### config.mk
export PLATFORM = ihp-sg13g2
export DESIGN_NAME = dr_load_sequencer
export DESIGN_NICKNAME = d
export VERILOG_FILES = /design/src/rtl/dr_seq_pkg.sv /design/src/rtl/dr_seq_timeout.sv /design/src/rtl/dr_load_sequencer.sv
export SDC_FILE = /design/constraint.sdc
export NUM_CORES = 1
export LEC_CHECK = 0
export ABC_AREA = 1
export BUFFER_PORTS_ARGS = -buffer_cell sg13g2_buf_2
export CAP_MARGIN = 20
export CORE_UTILIZATION = 45
export DETAILED_ROUTE_END_ITERATION = 7
export HOLD_SLACK_MARGIN = 0.08
export PLACE_DENSITY = 0.69
export REMOVE_ABC_BUFFERS = 1
export SLEW_MARGIN = 10
export SYNTH_ARGS = -nofsm -noshare
export SYNTH_HDL_FRONTEND = slang
export SYNTH_SLANG_ARGS = --single-unit
### constraint.sdc
create_clock -name Clock -period 1.7 [get_ports Clock]
set_input_delay 0.17 -clock Clock [delete_from_list [all_inputs] [get_ports Clock]]
set_output_delay 0.17 -clock Clock [all_outputs]
set_load 0.02 [all_outputs]
### src/rtl/dr_seq_pkg.sv
// Shared types and constants for the DataRegister load sequencer:
// FSM states, operand width codes, DataRegister function selects and
// a helper that maps a width code to its byte count.
package dr_seq_pkg;

    typedef enum logic [1:0] {
        IDLE = 2'd0,
        REQ  = 2'd1,
        DONE = 2'd2,
        ERR  = 2'd3
    } seq_state_t;

    // Operand width codes as presented on the Width input.
    localparam logic [1:0] W_BYTE = 2'b00;
    localparam logic [1:0] W_HALF = 2'b01;
    localparam logic [1:0] W_WORD = 2'b10;
    localparam logic [1:0] W_RSVD = 2'b11;

    // DataRegister function selects.
    localparam logic [1:0] FS_SEXT = 2'b00;
    localparam logic [1:0] FS_ZEXT = 2'b01;
    localparam logic [1:0] FS_SHL  = 2'b10;
    localparam logic [1:0] FS_SHR  = 2'b11;

    // Number of memory bytes that make up an operand of the given width.
    function automatic logic [2:0] byteCount(input logic [1:0] width);
        case (width)
            W_BYTE:  return 3'd1;
            W_HALF:  return 3'd2;
            default: return 3'd4;
        endcase
    endfunction

    // Load select for the first byte of a byte/halfword operand.
    function automatic logic [1:0] extFunSel(input logic signExt);
        return signExt ? FS_SEXT : FS_ZEXT;
    endfunction

endpackage

### src/rtl/dr_seq_timeout.sv
// Wait counter guarding each memory byte. Loading arms it with LIMIT
// cycles; every idle tick counts down, and o_expire flags the tick on
// which the last allowed cycle is consumed. Clear parks it at zero.
module dr_seq_timeout #(
    parameter int LIMIT = 15
) (
    input  logic clk,
    input  logic rst_n,
    input  logic i_clear,
    input  logic i_load,
    input  logic i_tick,
    output logic o_expire
);

    localparam logic [7:0] LIMIT_C = 8'(LIMIT);

    logic [7:0] r_count;

    // Down-counter: clear wins over load, load wins over a tick.
    always_ff @(posedge clk or negedge rst_n) begin
        if (!rst_n) begin
            r_count <= 8'd0;
        end else if (i_clear) begin
            r_count <= 8'd0;
        end else if (i_load) begin
            r_count <= LIMIT_C;
        end else if (i_tick && (r_count != 8'd0)) begin
            r_count <= r_count - 8'd1;
        end
    end

    assign o_expire = i_tick && !i_load && !i_clear && (r_count == 8'd1);

endmodule

### src/rtl/dr_load_sequencer.sv
// Sequences byte reads from a byte-wide memory into the 8-bit-input
// DataRegister to build byte, halfword or word operands, sign- or
// zero-extended. The DataRegister I input is wired to MemData outside
// this block; DR_E follows MemReady so the register captures each byte
// on the same edge the sequencer advances.
// Optional build macro DRSEQ_LITTLE_ENDIAN_EN selects little-endian
// byte ordering; without it operands are assembled big-endian.
module dr_load_sequencer
    import dr_seq_pkg::*;
#(
    parameter int ADDR_W  = 16,
    parameter int TIMEOUT = 15
) (
    input  logic              Clock,
    input  logic              Reset_n,
    input  logic              Start,
    input  logic [1:0]        Width,
    input  logic              SignExt,
    input  logic [ADDR_W-1:0] BaseAddr,
    input  logic              MemReady,
    output logic              MemRead,
    output logic [ADDR_W-1:0] MemAddr,
    output logic              DR_E,
    output logic [1:0]        DR_FunSel,
    output logic              Busy,
    output logic              Done,
    output logic              Error
);

    seq_state_t        r_state;
    logic              r_memRead;
    logic [ADDR_W-1:0] r_memAddr;
    logic [1:0]        r_funSel;
    logic [1:0]        r_laterFs;
    logic              r_descend;
    logic [2:0]        r_bytesLeft;
    logic              r_busy;
    logic              r_done;
    logic              r_error;

    logic [ADDR_W-1:0] w_firstAddr;
    logic [ADDR_W-1:0] w_nextAddr;
    logic [1:0]        w_firstFs;
    logic [1:0]        w_laterFs;
    logic              w_descend;
    logic              w_accept;
    logic              w_timerLoad;
    logic              w_timerTick;
    logic              w_timerClear;
    logic              w_expire;

    assign w_accept = (r_state == IDLE) && Start && (Width != W_RSVD);

    // Decode the incoming request into first address, load selects and
    // address direction so the FSM only has to latch them.
    always_comb begin
        w_firstAddr = BaseAddr;
        w_firstFs   = (Width == W_WORD) ? FS_ZEXT : extFunSel(SignExt);
        w_laterFs   = FS_SHL;
        w_descend   = 1'b0;
`ifdef DRSEQ_LITTLE_ENDIAN_EN
        if (Width == W_WORD) begin
            w_firstFs = FS_SHR;
            w_laterFs = FS_SHR;
        end else begin
            w_firstAddr = BaseAddr + ADDR_W'(byteCount(Width) - 3'd1);
            w_descend   = 1'b1;
        end
`endif
    end

    assign w_nextAddr = r_descend ? (r_memAddr - ADDR_W'(1)) : (r_memAddr + ADDR_W'(1));

    assign w_timerLoad  = w_accept || ((r_state == REQ) && MemReady);
    assign w_timerTick  = (r_state == REQ) && !MemReady;
    assign w_timerClear = (r_state == DONE) || (r_state == ERR);

    dr_seq_timeout #(
        .LIMIT (TIMEOUT)
    ) u_timeout (
        .clk      (Clock),
        .rst_n    (Reset_n),
        .i_clear  (w_timerClear),
        .i_load   (w_timerLoad),
        .i_tick   (w_timerTick),
        .o_expire (w_expire)
    );

    // Load sequencing FSM with registered memory and status outputs.
    always_ff @(posedge Clock or negedge Reset_n) begin
        if (!Reset_n) begin
            r_state     <= IDLE;
            r_memRead   <= 1'b0;
            r_memAddr   <= '0;
            r_funSel    <= FS_SEXT;
            r_laterFs   <= FS_SHL;
            r_descend   <= 1'b0;
            r_bytesLeft <= 3'd0;
            r_busy      <= 1'b0;
            r_done      <= 1'b0;
            r_error     <= 1'b0;
        end else begin
            r_done  <= 1'b0;
            r_error <= 1'b0;
            case (r_state)
                IDLE: begin
                    if (Start) begin
                        r_busy <= 1'b1;
                        if (Width == W_RSVD) begin
                            r_state <= ERR;
                            r_error <= 1'b1;
                        end else begin
                            r_state     <= REQ;
                            r_memRead   <= 1'b1;
                            r_memAddr   <= w_firstAddr;
                            r_funSel    <= w_firstFs;
                            r_laterFs   <= w_laterFs;
                            r_descend   <= w_descend;
                            r_bytesLeft <= byteCount(Width);
                        end
                    end
                end
                REQ: begin
                    if (MemReady) begin
                        if (r_bytesLeft == 3'd1) begin
                            r_state     <= DONE;
                            r_memRead   <= 1'b0;
                            r_funSel    <= FS_SEXT;
                            r_bytesLeft <= 3'd0;
                            r_done      <= 1'b1;
                        end else begin
                            r_bytesLeft <= r_bytesLeft - 3'd1;
                            r_memAddr   <= w_nextAddr;
                            r_funSel    <= r_laterFs;
                        end
                    end else if (w_expire) begin
                        r_state     <= ERR;
                        r_memRead   <= 1'b0;
                        r_funSel    <= FS_SEXT;
                        r_bytesLeft <= 3'd0;
                        r_error     <= 1'b1;
                    end
                end
                DONE, ERR: begin
                    r_state <= IDLE;
                    r_busy  <= 1'b0;
                end
                default: begin
                    r_state <= IDLE;
                end
            endcase
        end
    end

    assign MemRead   = r_memRead;
    assign MemAddr   = r_memAddr;
    assign DR_E      = r_memRead & MemReady;
    assign DR_FunSel = r_funSel;
    assign Busy      = r_busy;
    assign Done      = r_done;
    assign Error     = r_error;

endmodule

# Word-level counts from Yosys, hierarchy flattened
# Index checks and enable logic that the tools add are counted.
# classes
addsub,3
eq_ne,15
muxes,45
n_bitwise,1
n_reduce_logical,25
# op_table
operator,count
$mux W16,4
$pmux W16 S2,1
$mux W8,3
$mux W2,10
$add A16 B1 Y16 const B,1
$mux W1,15
$mux W3,5
$pmux W3 S2,2
$ne A2 B2 Y1 const B,5
$reduce_and A5 Y1,2
$eq A2 B2 Y1 const B,4
$eq A8 B1 Y1 const B,1
$logic_and A1 B1 Y1,8
$reduce_bool A8 Y1,1
$sub A8 B1 Y8 const B,1
$ne A3 B2 Y1 const B,2
$pmux W1 S2,3
$pmux W2 S3,1
$eq A2 B1 Y1 const B,2
$logic_not A2 Y1,2
$pmux W2 S2,1
$reduce_and A4 Y1,1
$reduce_bool A2 Y1,2
$eq A3 B1 Y1 const B,1
other kinds (8),11
# totals
reg_bits,35
in_bits,23

# Longest topological paths before layout
# Gate-level depths: netlist of run 1.
# depth
ltp_word,11
mapped_depth,13
ltp_nobuf,13

# By module
# Synthesis of run 1 repeated with hierarchy kept, for this count alone.
# unflattened
hier_cells,260
hier_area_um2,3603.0
# modules_own_cells
module,n_inst,cells_per_inst,area_per_inst_um2,seq_area_each_um2
dr_load_sequencer,1,187,2684.9,1322.7
dr_seq_timeout,1,73,918.1,391.9

# Worst setup path before layout of run 1
# Ideal clock, no wire load.
# synth_timing
path_type,reg2reg
start,"reg r_memAddr[0], in the netlist MemAddr[0]"
end,"reg r_memAddr[15], in the netlist MemAddr[15]"
setup_ns,0.119
t_arrival_ns,1.361
required_ns,1.581
path_slack_ns,0.220
stages_incl_launch_ff,12
n_path_buf,0
synth_period_minus_slack_ns,1.480
cell_sequence,dfrbpq_1 nand2_2 nor3_2 nand4_1 nor3_2 nand4_1 nor3_2 nand2_1 nand2_1 nand3_1 nand2_1 nand2_1
# synth_via
elab_chain_len,4
# synth_rtl
element,line,rtl
start: declaration,dr_load_sequencer.sv:32,logic [ADDR_W-1:0] r_memAddr;
start signal: assignment,dr_load_sequencer.sv:115,r_memAddr <= w_firstAddr;
start signal: assignment,dr_load_sequencer.sv:133,r_memAddr <= w_nextAddr;
$add A16 B1 Y16,dr_load_sequencer.sv:72,assign w_nextAddr = r_descend ? (r_memAddr - ADDR_W'(1)) : (r_memAddr + ADDR_W'(1));
$mux W16,dr_load_sequencer.sv:125,if (r_bytesLeft == 3'd1) begin
$mux W16,dr_load_sequencer.sv:124,if (MemReady) begin
$pmux W16 S2,dr_load_sequencer.sv:105,case (r_state)
# Every way passes these cells. The select of a mux whose other input is x is not followed.
# A chain may end at the register's enable or synchronous reset.

# Worst setup path in the final report of run 1
# layout_timing
start,reg r_state[1]
end,"reg r_memAddr[8], in the netlist MemAddr[8]"
# layout_via
elab_chain_len,3
# layout_rtl
element,line,rtl
start: declaration,dr_load_sequencer.sv:30,seq_state_t r_state;
start signal: assignment,dr_load_sequencer.sv:92,r_state <= IDLE;
start signal: assignment,dr_load_sequencer.sv:110,r_state <= ERR;
start signal: assignment,dr_load_sequencer.sv:113,r_state <= REQ;
$eq A2 B1 Y1 or $logic_not A2 Y1 (tied branches),dr_load_sequencer.sv:105,
$ne A2 B2 Y1 (no line) or $reduce_bool A2 Y1 (tied branches),n/a,
$reduce_and A5 Y1 (no line),n/a,
# Several ways; a longest one is shown, not always the timed one.

==> summary.txt, run 1 <==
Pwr
  – Comb pwr share: 0.389
  – Flop pwr share: 0.496
  – Leakage: between 200 and 250 nW
  – Switch share: 0.354
  – Clock power share: 0.115
  – Pwr Total: between 0.003 and 0.004 W
  – Peak supply drop: about 0.0067 V
  – Switching power: around 0.0013 W
  – Pint: around 0.0023 W
  – PD cells: 867 mW/mm^2

Synth
  – Yosys top cell area share: 0.493
  – Post-synth top area cell: dfrbpq_1
  – Most frequent cell after synthesis: inv_1
  – Post-synth top flop: dfrbpq_1
  – Synth cell types: 27
  – Synth top cells by count: inv_1 (37), dfrbpq_1 (35), o21ai_1 (33)
  – #FFs+latches synth: 35
  – Synth Area per Inst: 14.4 sq um
  – Top cells by area, synth: dfrbpq_1 (49%), o21ai_1 (8.6%), nand2_1 (6.7%), inv_1 (5.8%), a21oi_1 (5.7%)
  – Synthesis warning total: 1
  – Mapped cell area: approximately 0.0035 sq mm
  – Sequential area share after synthesis: 0.493
  – Post-Syn Instances: 242

Setup path
  – Critical path class: flip-flop to flip-flop
  – CP arrival: approximately 1.6 ns
  – R2R cell count: 12
  – CP Launch Type: flip-flop
  – Required @ worst endpoint: ~1.8 ns
  – CP Capture Type: flip-flop
  – Maximum fanout along the worst path: 7

Timing
  – Setup TNS: 0 ns
  – Hold WS: between 0.1 and 0.15 ns
  – Max Clk Rate: 676 MHz
  – Clk_skew: 0.00783 ns
  – Period minus WS final: approximately 1.5 ns
  – Final Hold Viols: 0
  – Relative slew slack: 0.902
  – Max-fanout violation count: 0
  – RSZ-0062 raised after global routing: no
  – Slew @ Worst Pin: between 0.2 and 0.25 ns
  – Min setup slack post-route: 0.221 ns
  – Final number of setup-violating endpoints: 0
  – Fin crit share: 0.870
  – Final Max Tran Viols: 0

Die
  – Die height: 123 microns
  – Number of cell rows: 22
  – Initial core utilization: 0.479
  – Total core area: 0.00726 sq mm
  – Number of well taps: 0
  – Die Area: around 0.015 sq mm
  – Die width: roughly 120 microns
  – IO Pins: 46

Hold path
  – Hold Crit Depth: 3
  – Hold Crit Class: input pin to flip-flop

Place
  – Post-place setup slack: about 0.26 ns
  – Gp weighted congestion: ~0.50
  – IO Port Bufs: 45
  – Post-DP HPWL: 5310 microns

CTS
  – H-tree depth: 3
  – # hold bufs at CTS: 0
  – Clock-pin slew on the worst setup and hold paths: ~0.040 ns
  – Sink Count: 35
  – Max clock buf depth: 2
  – CTS tree: built
  – Num CTS Buffers: 9
  – Postcts setup bufs: 0
  – Clock root buffer: buf_4
  – Cts repair resizes: 0
  – Skew-Pair Late Insertion Delay: approximately 0.23 ns

Drt
  – Initial DRC count: 84
  – WL final: ~7000 microns
  – Via count: 1819
  – DR WL/cell: about 22 microns
  – TritonRoute pass-1 iters: 4
  – Antenna Violating Nets Remaining: 0
  – DR vias/cell: between 5 and 6
  – DRC Markers: 0

Global route
  – Initial antenna violation count: 0
  – Grt total ovfl: 0
  – Tot GR Track Use: 0.0651
  – GR Metal4 Demand/Resource: 0
  – Most used routing layer: Metal2
  – Metal3 Usage GRT: 0.109
  – GRT Metal2 Usage: 0.157
  – Largest net degree at the start of global routing: 9
  – First-pass GRT wire length: around 11000 microns
  – Number of global-route vias before repair: roughly 1.8k

Cells and area
  – Nets@finish: 332
  – Filler cells: 417
  – Share of layout cells above drive strength 1: 0.202
  – Synth-to-Final Area Change: 17.4%
  – Diodes inserted: 0

Run
  – Max cap viols: 0

Outcome
  – Status: finished clean
## registers in the layout, indices dropped and copies added, names as in the netlist
signal             count
Busy                   1
DR_FunSel              2
Done                   1
Error                  1
MemAddr               16
MemRead                1
r_bytesLeft            3
r_state                2
u_timeout.r_count      8
## metrics by stage
| step | cells | utilization | instance area (sq um) |
|---|---|---|---|
| after floorplan | 236 | - | 3390 |
| after global placement | 298 | 0.540 | 3920 |
| after detailed placement | 298 | 0.540 | 3920 |
| after CTS | 312 | 0.562 | 4080 |
| after global routing | 312 | 0.562 | 4080 |
| final | 312 | 0.562 | 4080 |
## cell usage in the layout (no fill, tap or decap), types with 5 or more instances in the layout
master / synthesis / layout
a21oi_1: 22 / 22
a22oi_1: 8 / 8
buf_1: 1 / 16
buf_2: 2 / 46
buf_4: 1 / 9
dfrbpq_1: 35 / 35
inv_1: 37 / 42
nand2_1: 32 / 32
nand2b_1: 5 / 5
nand3_1: 7 / 7
nor2_1: 25 / 25
nor3_1: 7 / 7
o21ai_1: 33 / 33
## path summary, 6_finish.rpt
kind	start	to	slack [ns]
max in group asynchronous	Reset_n	MemAddr[9]$_DFFE_PN0P_	1.04
min in group asynchronous	Reset_n	u_timeout.r_count[0]$_DFFE_PN0P_	0.13
worst max register to register	r_state[1]$_DFFE_PN0P_	MemAddr[8]$_DFFE_PN0P_	0.22
worst min register to register	DR_FunSel[1]$_DFFE_PN0P_	DR_FunSel[1]$_DFFE_PN0P_	0.29
worst min-delay path	BaseAddr[0]	MemAddr[0]$_DFFE_PN0P_	0.12
worst max-delay path	r_state[1]$_DFFE_PN0P_	MemAddr[8]$_DFFE_PN0P_	0.22
## cell families after synthesis
kind of cell	count (synthesis)	synth area share
buf+inv	46	0.0903
flops	35	0.493
compound gates	66	0.179
xor+xnor	4	0.0167
simple gates	91	0.220
## layer usage
metal / vias to the layer above / wire (microns)
Metal5: - / 14
Metal4: 2 / 57
Metal3: 22 / 3330
Metal2: 837 / 3480
Metal1: 958 / -
## worst max-delay path: stages (launching register included)
cell	delay, ns
dfrbpq_1	0.23
nor2_2	0.07
inv_2	0.06
nor2_1	0.05
inv_1	0.06
nand2_1	0.08
nor2_1	0.19
nand2_1	0.12
inv_1	0.14
buf_2	0.15
o21ai_1	0.08
a21oi_1	0.08
nor2b_1	0.04
## final cells by class
class | instances | area, sq um | share of cell area
Inverter | 40 | 227 | 0.0556
Sequential cell | 35 | 1710 | 0.420
Timing Repair Buffer | 62 | 533 | 0.131
Clock buffer | 9 | 131 | 0.0320
Multi-Input combinational cell | 161 | 1450 | 0.355
Clock inverter | 5 | 27.2 | 0.00667
## power groups by stage
stage | clock [W] | combinational [W] | sequential, W
finish | 0.000407 | 0.00138 | 0.00175
global route | 0.000452 | 0.00155 | 0.00179
CTS | 0.000414 | 0.00138 | 0.00176
detailed placement | 0 | 0.00136 | 0.00177
global placement | 0 | 0.00136 | 0.00176
floorplan | 0 | 0.000763 | 0.00187
No activity file was read; power rests on OpenSTA's default activity.
==> run 2: changes to the inputs <==
--- a/config.mk
+++ b/config.mk
@@ -8,6 +8,7 @@
 export ABC_AREA = 1
 export BUFFER_PORTS_ARGS = -buffer_cell sg13g2_buf_2
 export CAP_MARGIN = 20
+export CORE_MARGIN = 24
 export CORE_UTILIZATION = 45
 export DETAILED_ROUTE_END_ITERATION = 7
 export HOLD_SLACK_MARGIN = 0.08
==> summary.txt, run 2 (synthesized netlist as in run 1, its figures left out) <==
Global route
  – Largest net degree at the start of global routing: 9
  – Grt total ovfl: 0
  – Tot GR Track Use: 0.0552
  – Number of global-route vias before repair: roughly 1.9k
  – First-pass GRT wire length: ~11000 microns
  – Initial antenna violation count: 0

CTS
  – Max clock buf depth: 2
  – Clock-pin slew on the worst setup and hold paths: around 0.04 ns
  – Skew-Pair Late Insertion Delay: approximately 0.22 ns
  – # hold bufs at CTS: 0
  – CTS tree: built
  – Sink Count: 35
  – H-tree depth: 3
  – Clock root buffer: buf_4
  – Num CTS Buffers: 9

Timing
  – Setup TNS: 0 ns
  – Relative slew slack: 0.907
  – Final Hold Viols: 0
  – Slew @ Worst Pin: 0.233 ns
  – Max Clk Rate: roughly 640 MHz
  – Final Max Tran Viols: 0
  – Period minus WS final: around 1.6 ns
  – Clk_skew: roughly 0.0067 ns
  – Max-fanout violation count: 0
  – Final number of setup-violating endpoints: 0
  – RSZ-0062 raised after global routing: no
  – Fin crit share: 0.918

Setup path
  – Required @ worst endpoint: between 1.5 and 2 ns
  – Maximum fanout along the worst path: 4
  – R2r endpoint: MemAddr[15]$_DFFE_PN0P_
  – R2r startpoint: MemAddr[0]$_DFFE_PN0P_
  – Critical path class: flip-flop to flip-flop
  – CP Launch Type: flip-flop
  – R2r setup slk: about 0.14 ns
  – R2R cell count: 12
  – CP arrival: around 1.7 ns
  – CP Capture Type: flip-flop

Cells and area
  – Final instance area: approximately 0.0041 sq mm
  – Area occupied by multi-input gates: between 0.001 and 0.0015 sq mm
  – Share of layout cells above drive strength 1: 0.208
  – Filler cells: approximately 420
  – Max reg flops: 16
  – Most frequent cells in the layout: buf_2 (46), inv_1 (42), dfrbpq_1 (35)
  – Diodes inserted: 0
  – Nets@finish: approximately 330
  – Register area: about 0.0017 sq mm
  – Most common cell after layout, fill and taps aside: buf_2
  – Synth-to-Final Area Change: 17.8%

Drt
  – DR WL/cell: between 20 and 25 microns
  – DR vias/cell: ~5.7
  – Metal4 wire length: 126 microns
  – Wl on Metal2: 3700 microns
  – TritonRoute pass-1 iters: 4
  – DRC Markers: 0
  – Via count: 1795
  – Metal3 wire len: between 3000 and 4000 microns
  – Initial DRC count: roughly 110
  – WL final: about 7000 microns
  – Antenna Violating Nets Remaining: 0

Pwr
  – Pwr Total: between 0.003 and 0.004 W
  – Leakage: between 200 and 250 nW
  – PD cells: 861 mW/mm^2
  – Peak supply drop: between 0.009 and 0.01 V

Place
  – IO Port Bufs: 45
  – Placed Area: a little under 0.004 sq mm
  – Post-DP HPWL: between 5000 and 6000 microns
  – Gp weighted congestion: between 0.4 and 0.5

Hold path
  – Hold Crit Class: input pin to flip-flop
  – HP Start: BaseAddr[10]
  – Hold Crit Depth: 3
  – Hold path endpoint: MemAddr[10]$_DFFE_PN0P_

Run
  – Max cap viols: 0

Outcome
  – Status: finished clean

Die
  – Total core area: around 0.0073 sq mm
  – Number of well taps: 0
  – Die Area: 0.0185 sq mm
  – Die width: between 100 and 150 microns
  – Die height: approximately 140 microns
  – Initial core utilization: 0.476
  – IO Pins: 46
  – Number of cell rows: 22
## run 2: final cells by class
cell class / instances / share of cell area
Sequential cell: 35 / 0.419
Multi-Input combinational cell: 161 / 0.355
Timing Repair Buffer: 63 / 0.132
Inverter: 40 / 0.0554
Clock buffer: 9 / 0.0319
Clock inverter: 5 / 0.00665
## run 2: stage by stage
stage	instances	utilization	setup slack [ns]	hold WS, ns
finish	313	0.561	0.139	0.121
global route	313	0.561	0.00802	0.105
CTS	310	0.556	0.0540	0.110
detailed placement	296	0.535	0.0584	0.282
global placement	296	0.535	0.120	0.276
floorplan	236	-	-0.0359	0.264
## run 2: report_power, final
group	internal, W	total, W	switching [W]
clock	0.000203	0.000399	0.000197
combinational	0.000491	0.00137	0.000880
sequential	0.00159	0.00176	0.000166
total	0.00228	0.00353	0.00124
## run 2: worst max path at each step
stage	start	cells past startpoint	endpoint	slack (ns)
2_1_floorplan	r_state[1]$_DFFE_PN0P_	11	MemAddr[12]$_DFFE_PN0P_	-0.04
3_3_place_gp	MemAddr[0]$_DFFE_PN0P_	9	MemAddr[14]$_DFFE_PN0P_	0.12
3_5_place_dp	r_state[1]$_DFFE_PN0P_	12	MemAddr[12]$_DFFE_PN0P_	0.06
4_1_cts	r_state[1]$_DFFE_PN0P_	12	MemAddr[12]$_DFFE_PN0P_	0.05
5_1_grt	MemAddr[0]$_DFFE_PN0P_	12	MemAddr[15]$_DFFE_PN0P_	0.008
6_report	MemAddr[0]$_DFFE_PN0P_	12	MemAddr[15]$_DFFE_PN0P_	0.14
## run 2: repair_timing
item,CTS,global route
endpoints found under the setup margin,0,8
setup buffers,0,3
resized for setup,0,2
## run 2: layer usage
layer	vias to the layer above	GRT usage	part of all wire
Metal3	23	0.0908	0.46
Metal2	812	0.135	0.53
Metal1	960	-	-
Metal4	0	0	0.018
Metal5	-	0	0
## run 2: critical path, cell delays in order (launching register included)
cell      delay, ns
dfrbpq_1       0.21
nand2_2        0.08
nor3_2         0.10
nand4_1        0.20
nor3_2         0.17
nand4_1        0.16
buf_2          0.12
nor3_2         0.13
nand2_1        0.07
nand2_1        0.04
nand3_1        0.08
nand2_1        0.05
nand2_1        0.05
==> run 3: changes to the inputs <==
--- a/config.mk
+++ b/config.mk
@@ -8,12 +8,12 @@
 export ABC_AREA = 1
 export BUFFER_PORTS_ARGS = -buffer_cell sg13g2_buf_2
 export CAP_MARGIN = 20
-export CORE_MARGIN = 24
-export CORE_UTILIZATION = 45
+export CORE_UTILIZATION = 55
 export DETAILED_ROUTE_END_ITERATION = 7
 export HOLD_SLACK_MARGIN = 0.08
-export PLACE_DENSITY = 0.69
+export PLACE_DENSITY = 0.82
 export REMOVE_ABC_BUFFERS = 1
+export SKIP_CTS_REPAIR_TIMING = 1
 export SLEW_MARGIN = 10
 export SYNTH_ARGS = -nofsm -noshare
 export SYNTH_HDL_FRONTEND = slang
==> summary.txt, run 3 (synthesized netlist as in run 1, its figures left out) <==
Die
  – Total core area: about 0.006 sq mm
  – Number of well taps: 0
  – Die width: around 110 microns
  – Die height: ~110 microns
  – Number of cell rows: 20
  – IO Pins: 46
  – Initial core utilization: 0.581
  – Die Area: 0.0131 sq mm

Setup path
  – CP arrival: 1.62 ns
  – Worst path max stage delay: 0.23 ns
  – CP Capture Type: flip-flop
  – Required @ worst endpoint: between 1.5 and 2 ns
  – CP max stage cell: dfrbpq_1
  – CP Launch Type: flip-flop
  – CP cell instances: inv_4, nor3_2, nand4_1, buf_2, nor3_2, nand4_1, buf_1, nor2_1, nor2_1, o21ai_1, nand2b_1, o21ai_1
  – Maximum fanout along the worst path: 4
  – Critical path class: flip-flop to flip-flop

Drt
  – Initial DRC count: ~120
  – TritonRoute pass-1 iters: 4
  – DR vias/cell: between 5 and 6
  – Metal3 wire len: 3010 microns
  – Wl on Metal2: roughly 3500 microns
  – Metal4 wire length: approximately 190 microns
  – DR WL/cell: approximately 21 microns
  – Via count: around 1.8k
  – DRC Markers: 0
  – Antenna Violating Nets Remaining: 0
  – WL final: about 6700 microns

Pwr
  – Leakage: 137 nW
  – Peak supply drop: 0.00616 V
  – PD cells: 862 mW/mm^2
  – Pwr Total: 0.00353 W

Cells and area
  – Diodes inserted: 0
  – Max reg flops: 16
  – Most frequent cells in the layout: buf_2 (47), inv_1 (42), dfrbpq_1 (35)
  – Synth-to-Final Area Change: 17.7%
  – Filler cells: ~310
  – Fin util: 0.684
  – Final instance area: between 0.004 and 0.005 sq mm
  – Most common cell after layout, fill and taps aside: buf_2
  – Share of layout cells above drive strength 1: 0.208
  – Nets@finish: between 300 and 400

Global route
  – Number of global-route vias before repair: 1823
  – First-pass GRT wire length: roughly 11000 microns
  – Tot GR Track Use: 0.0743
  – Initial antenna violation count: 0
  – Grt total ovfl: 0
  – Largest net degree at the start of global routing: 9

Timing
  – Period minus WS final: roughly 1.5 ns
  – Slew @ Worst Pin: between 0.2 and 0.25 ns
  – Fin crit share: 0.904
  – Max-fanout violation count: 0
  – RSZ-0062 raised after global routing: no
  – Min setup slack post-route: between 0.15 and 0.2 ns
  – Clk_skew: between 0.004 and 0.005 ns
  – Final Hold Viols: 0
  – Hold WS: approximately 0.12 ns
  – Final number of setup-violating endpoints: 0
  – Relative slew slack: 0.910
  – Max Clk Rate: roughly 650 MHz
  – Final Max Tran Viols: 0

Place
  – Gp weighted congestion: about 0.5
  – IO Port Bufs: 45
  – Placed Area: a little under 0.004 sq mm
  – Post-place setup slack: approximately 0.14 ns
  – Post-DP HPWL: between 5000 and 6000 microns

CTS
  – Clock root buffer: buf_4
  – Max clock buf depth: 2
  – Skew-Pair Late Insertion Delay: 0.22 ns
  – Num CTS Buffers: 9
  – CTS tree: built
  – H-tree depth: 3
  – Clock-pin slew on the worst setup and hold paths: around 0.040 ns
  – Sink Count: 35

Run
  – Max cap viols: 0

Outcome
  – Status: finished clean

Hold path
  – Hold Crit Class: input pin to flip-flop
-- run 3: changes by cell type in the layout (fill, tap and decap cells not counted) --
| cell | delta |
|---|---|
| buf_1 | -1 |
| buf_2 | +1 |
| nand2_1 | +1 |
| nand2_2 | -1 |
-- run 3: area by class of cell --
class                   count  area, sq um  area share
flip-flops and latches     35         1710       0.419
multi-input cells         161         1450       0.355
repair buffers             63          543       0.133
inverters                  40          227      0.0554
clock buffers               9          131      0.0319
clock inverters             5         27.2     0.00665
-- run 3: final timing paths --
path	start	to	slack (ns)	depth (start not counted)
min	BaseAddr[9]	MemAddr[9]$_DFFE_PN0P_	0.12	3
min in group asynchronous	Reset_n	MemAddr[15]$_DFFE_PN0P_	0.17	1
max in group asynchronous	Reset_n	MemAddr[6]$_DFFE_PN0P_	1.03	3
max	MemAddr[2]$_DFFE_PN0P_	MemAddr[13]$_DFFE_PN0P_	0.16	12
min reg2reg	u_timeout.r_count[7]$_DFFE_PN0P_	u_timeout.r_count[7]$_DFFE_PN0P_	0.29	1
max reg2reg	MemAddr[2]$_DFFE_PN0P_	MemAddr[13]$_DFFE_PN0P_	0.16	12
-- run 3: report_power, final --
part / switching, W / total, W / internal (W)
Combinational: 0.000877 / 0.00137 / 0.000495
Sequential: 0.000166 / 0.00176 / 0.00159
Clock: 0.000199 / 0.000402 / 0.000203
-- run 3: worst max-delay path, delay by kind of cell (launching register included) --
kind	cells	cell delay, ns
compound gates	2	0.13
buf+inv	3	0.29
flops	1	0.23
simple gates	7	0.74
-- run 3: metal layers --
| metal | GRT usage | vias to the layer above | share of wire |
|---|---|---|---|
| Metal5 | 0 | - | 0 |
| Metal4 | 0 | 0 | 0.028 |
| Metal3 | 0.119 | 43 | 0.45 |
| Metal2 | 0.185 | 787 | 0.52 |
| Metal1 | - | 963 | - |
-- run 3: stage by stage --
| step | std cells | setup TNS [ns] |
|---|---|---|
| floorplan | 236 | -0.124 |
| global placement | 298 | 0 |
| detailed placement | 298 | 0 |
| CTS | 312 | 0 |
| global route | 313 | 0 |
| finish | 313 | 0 |
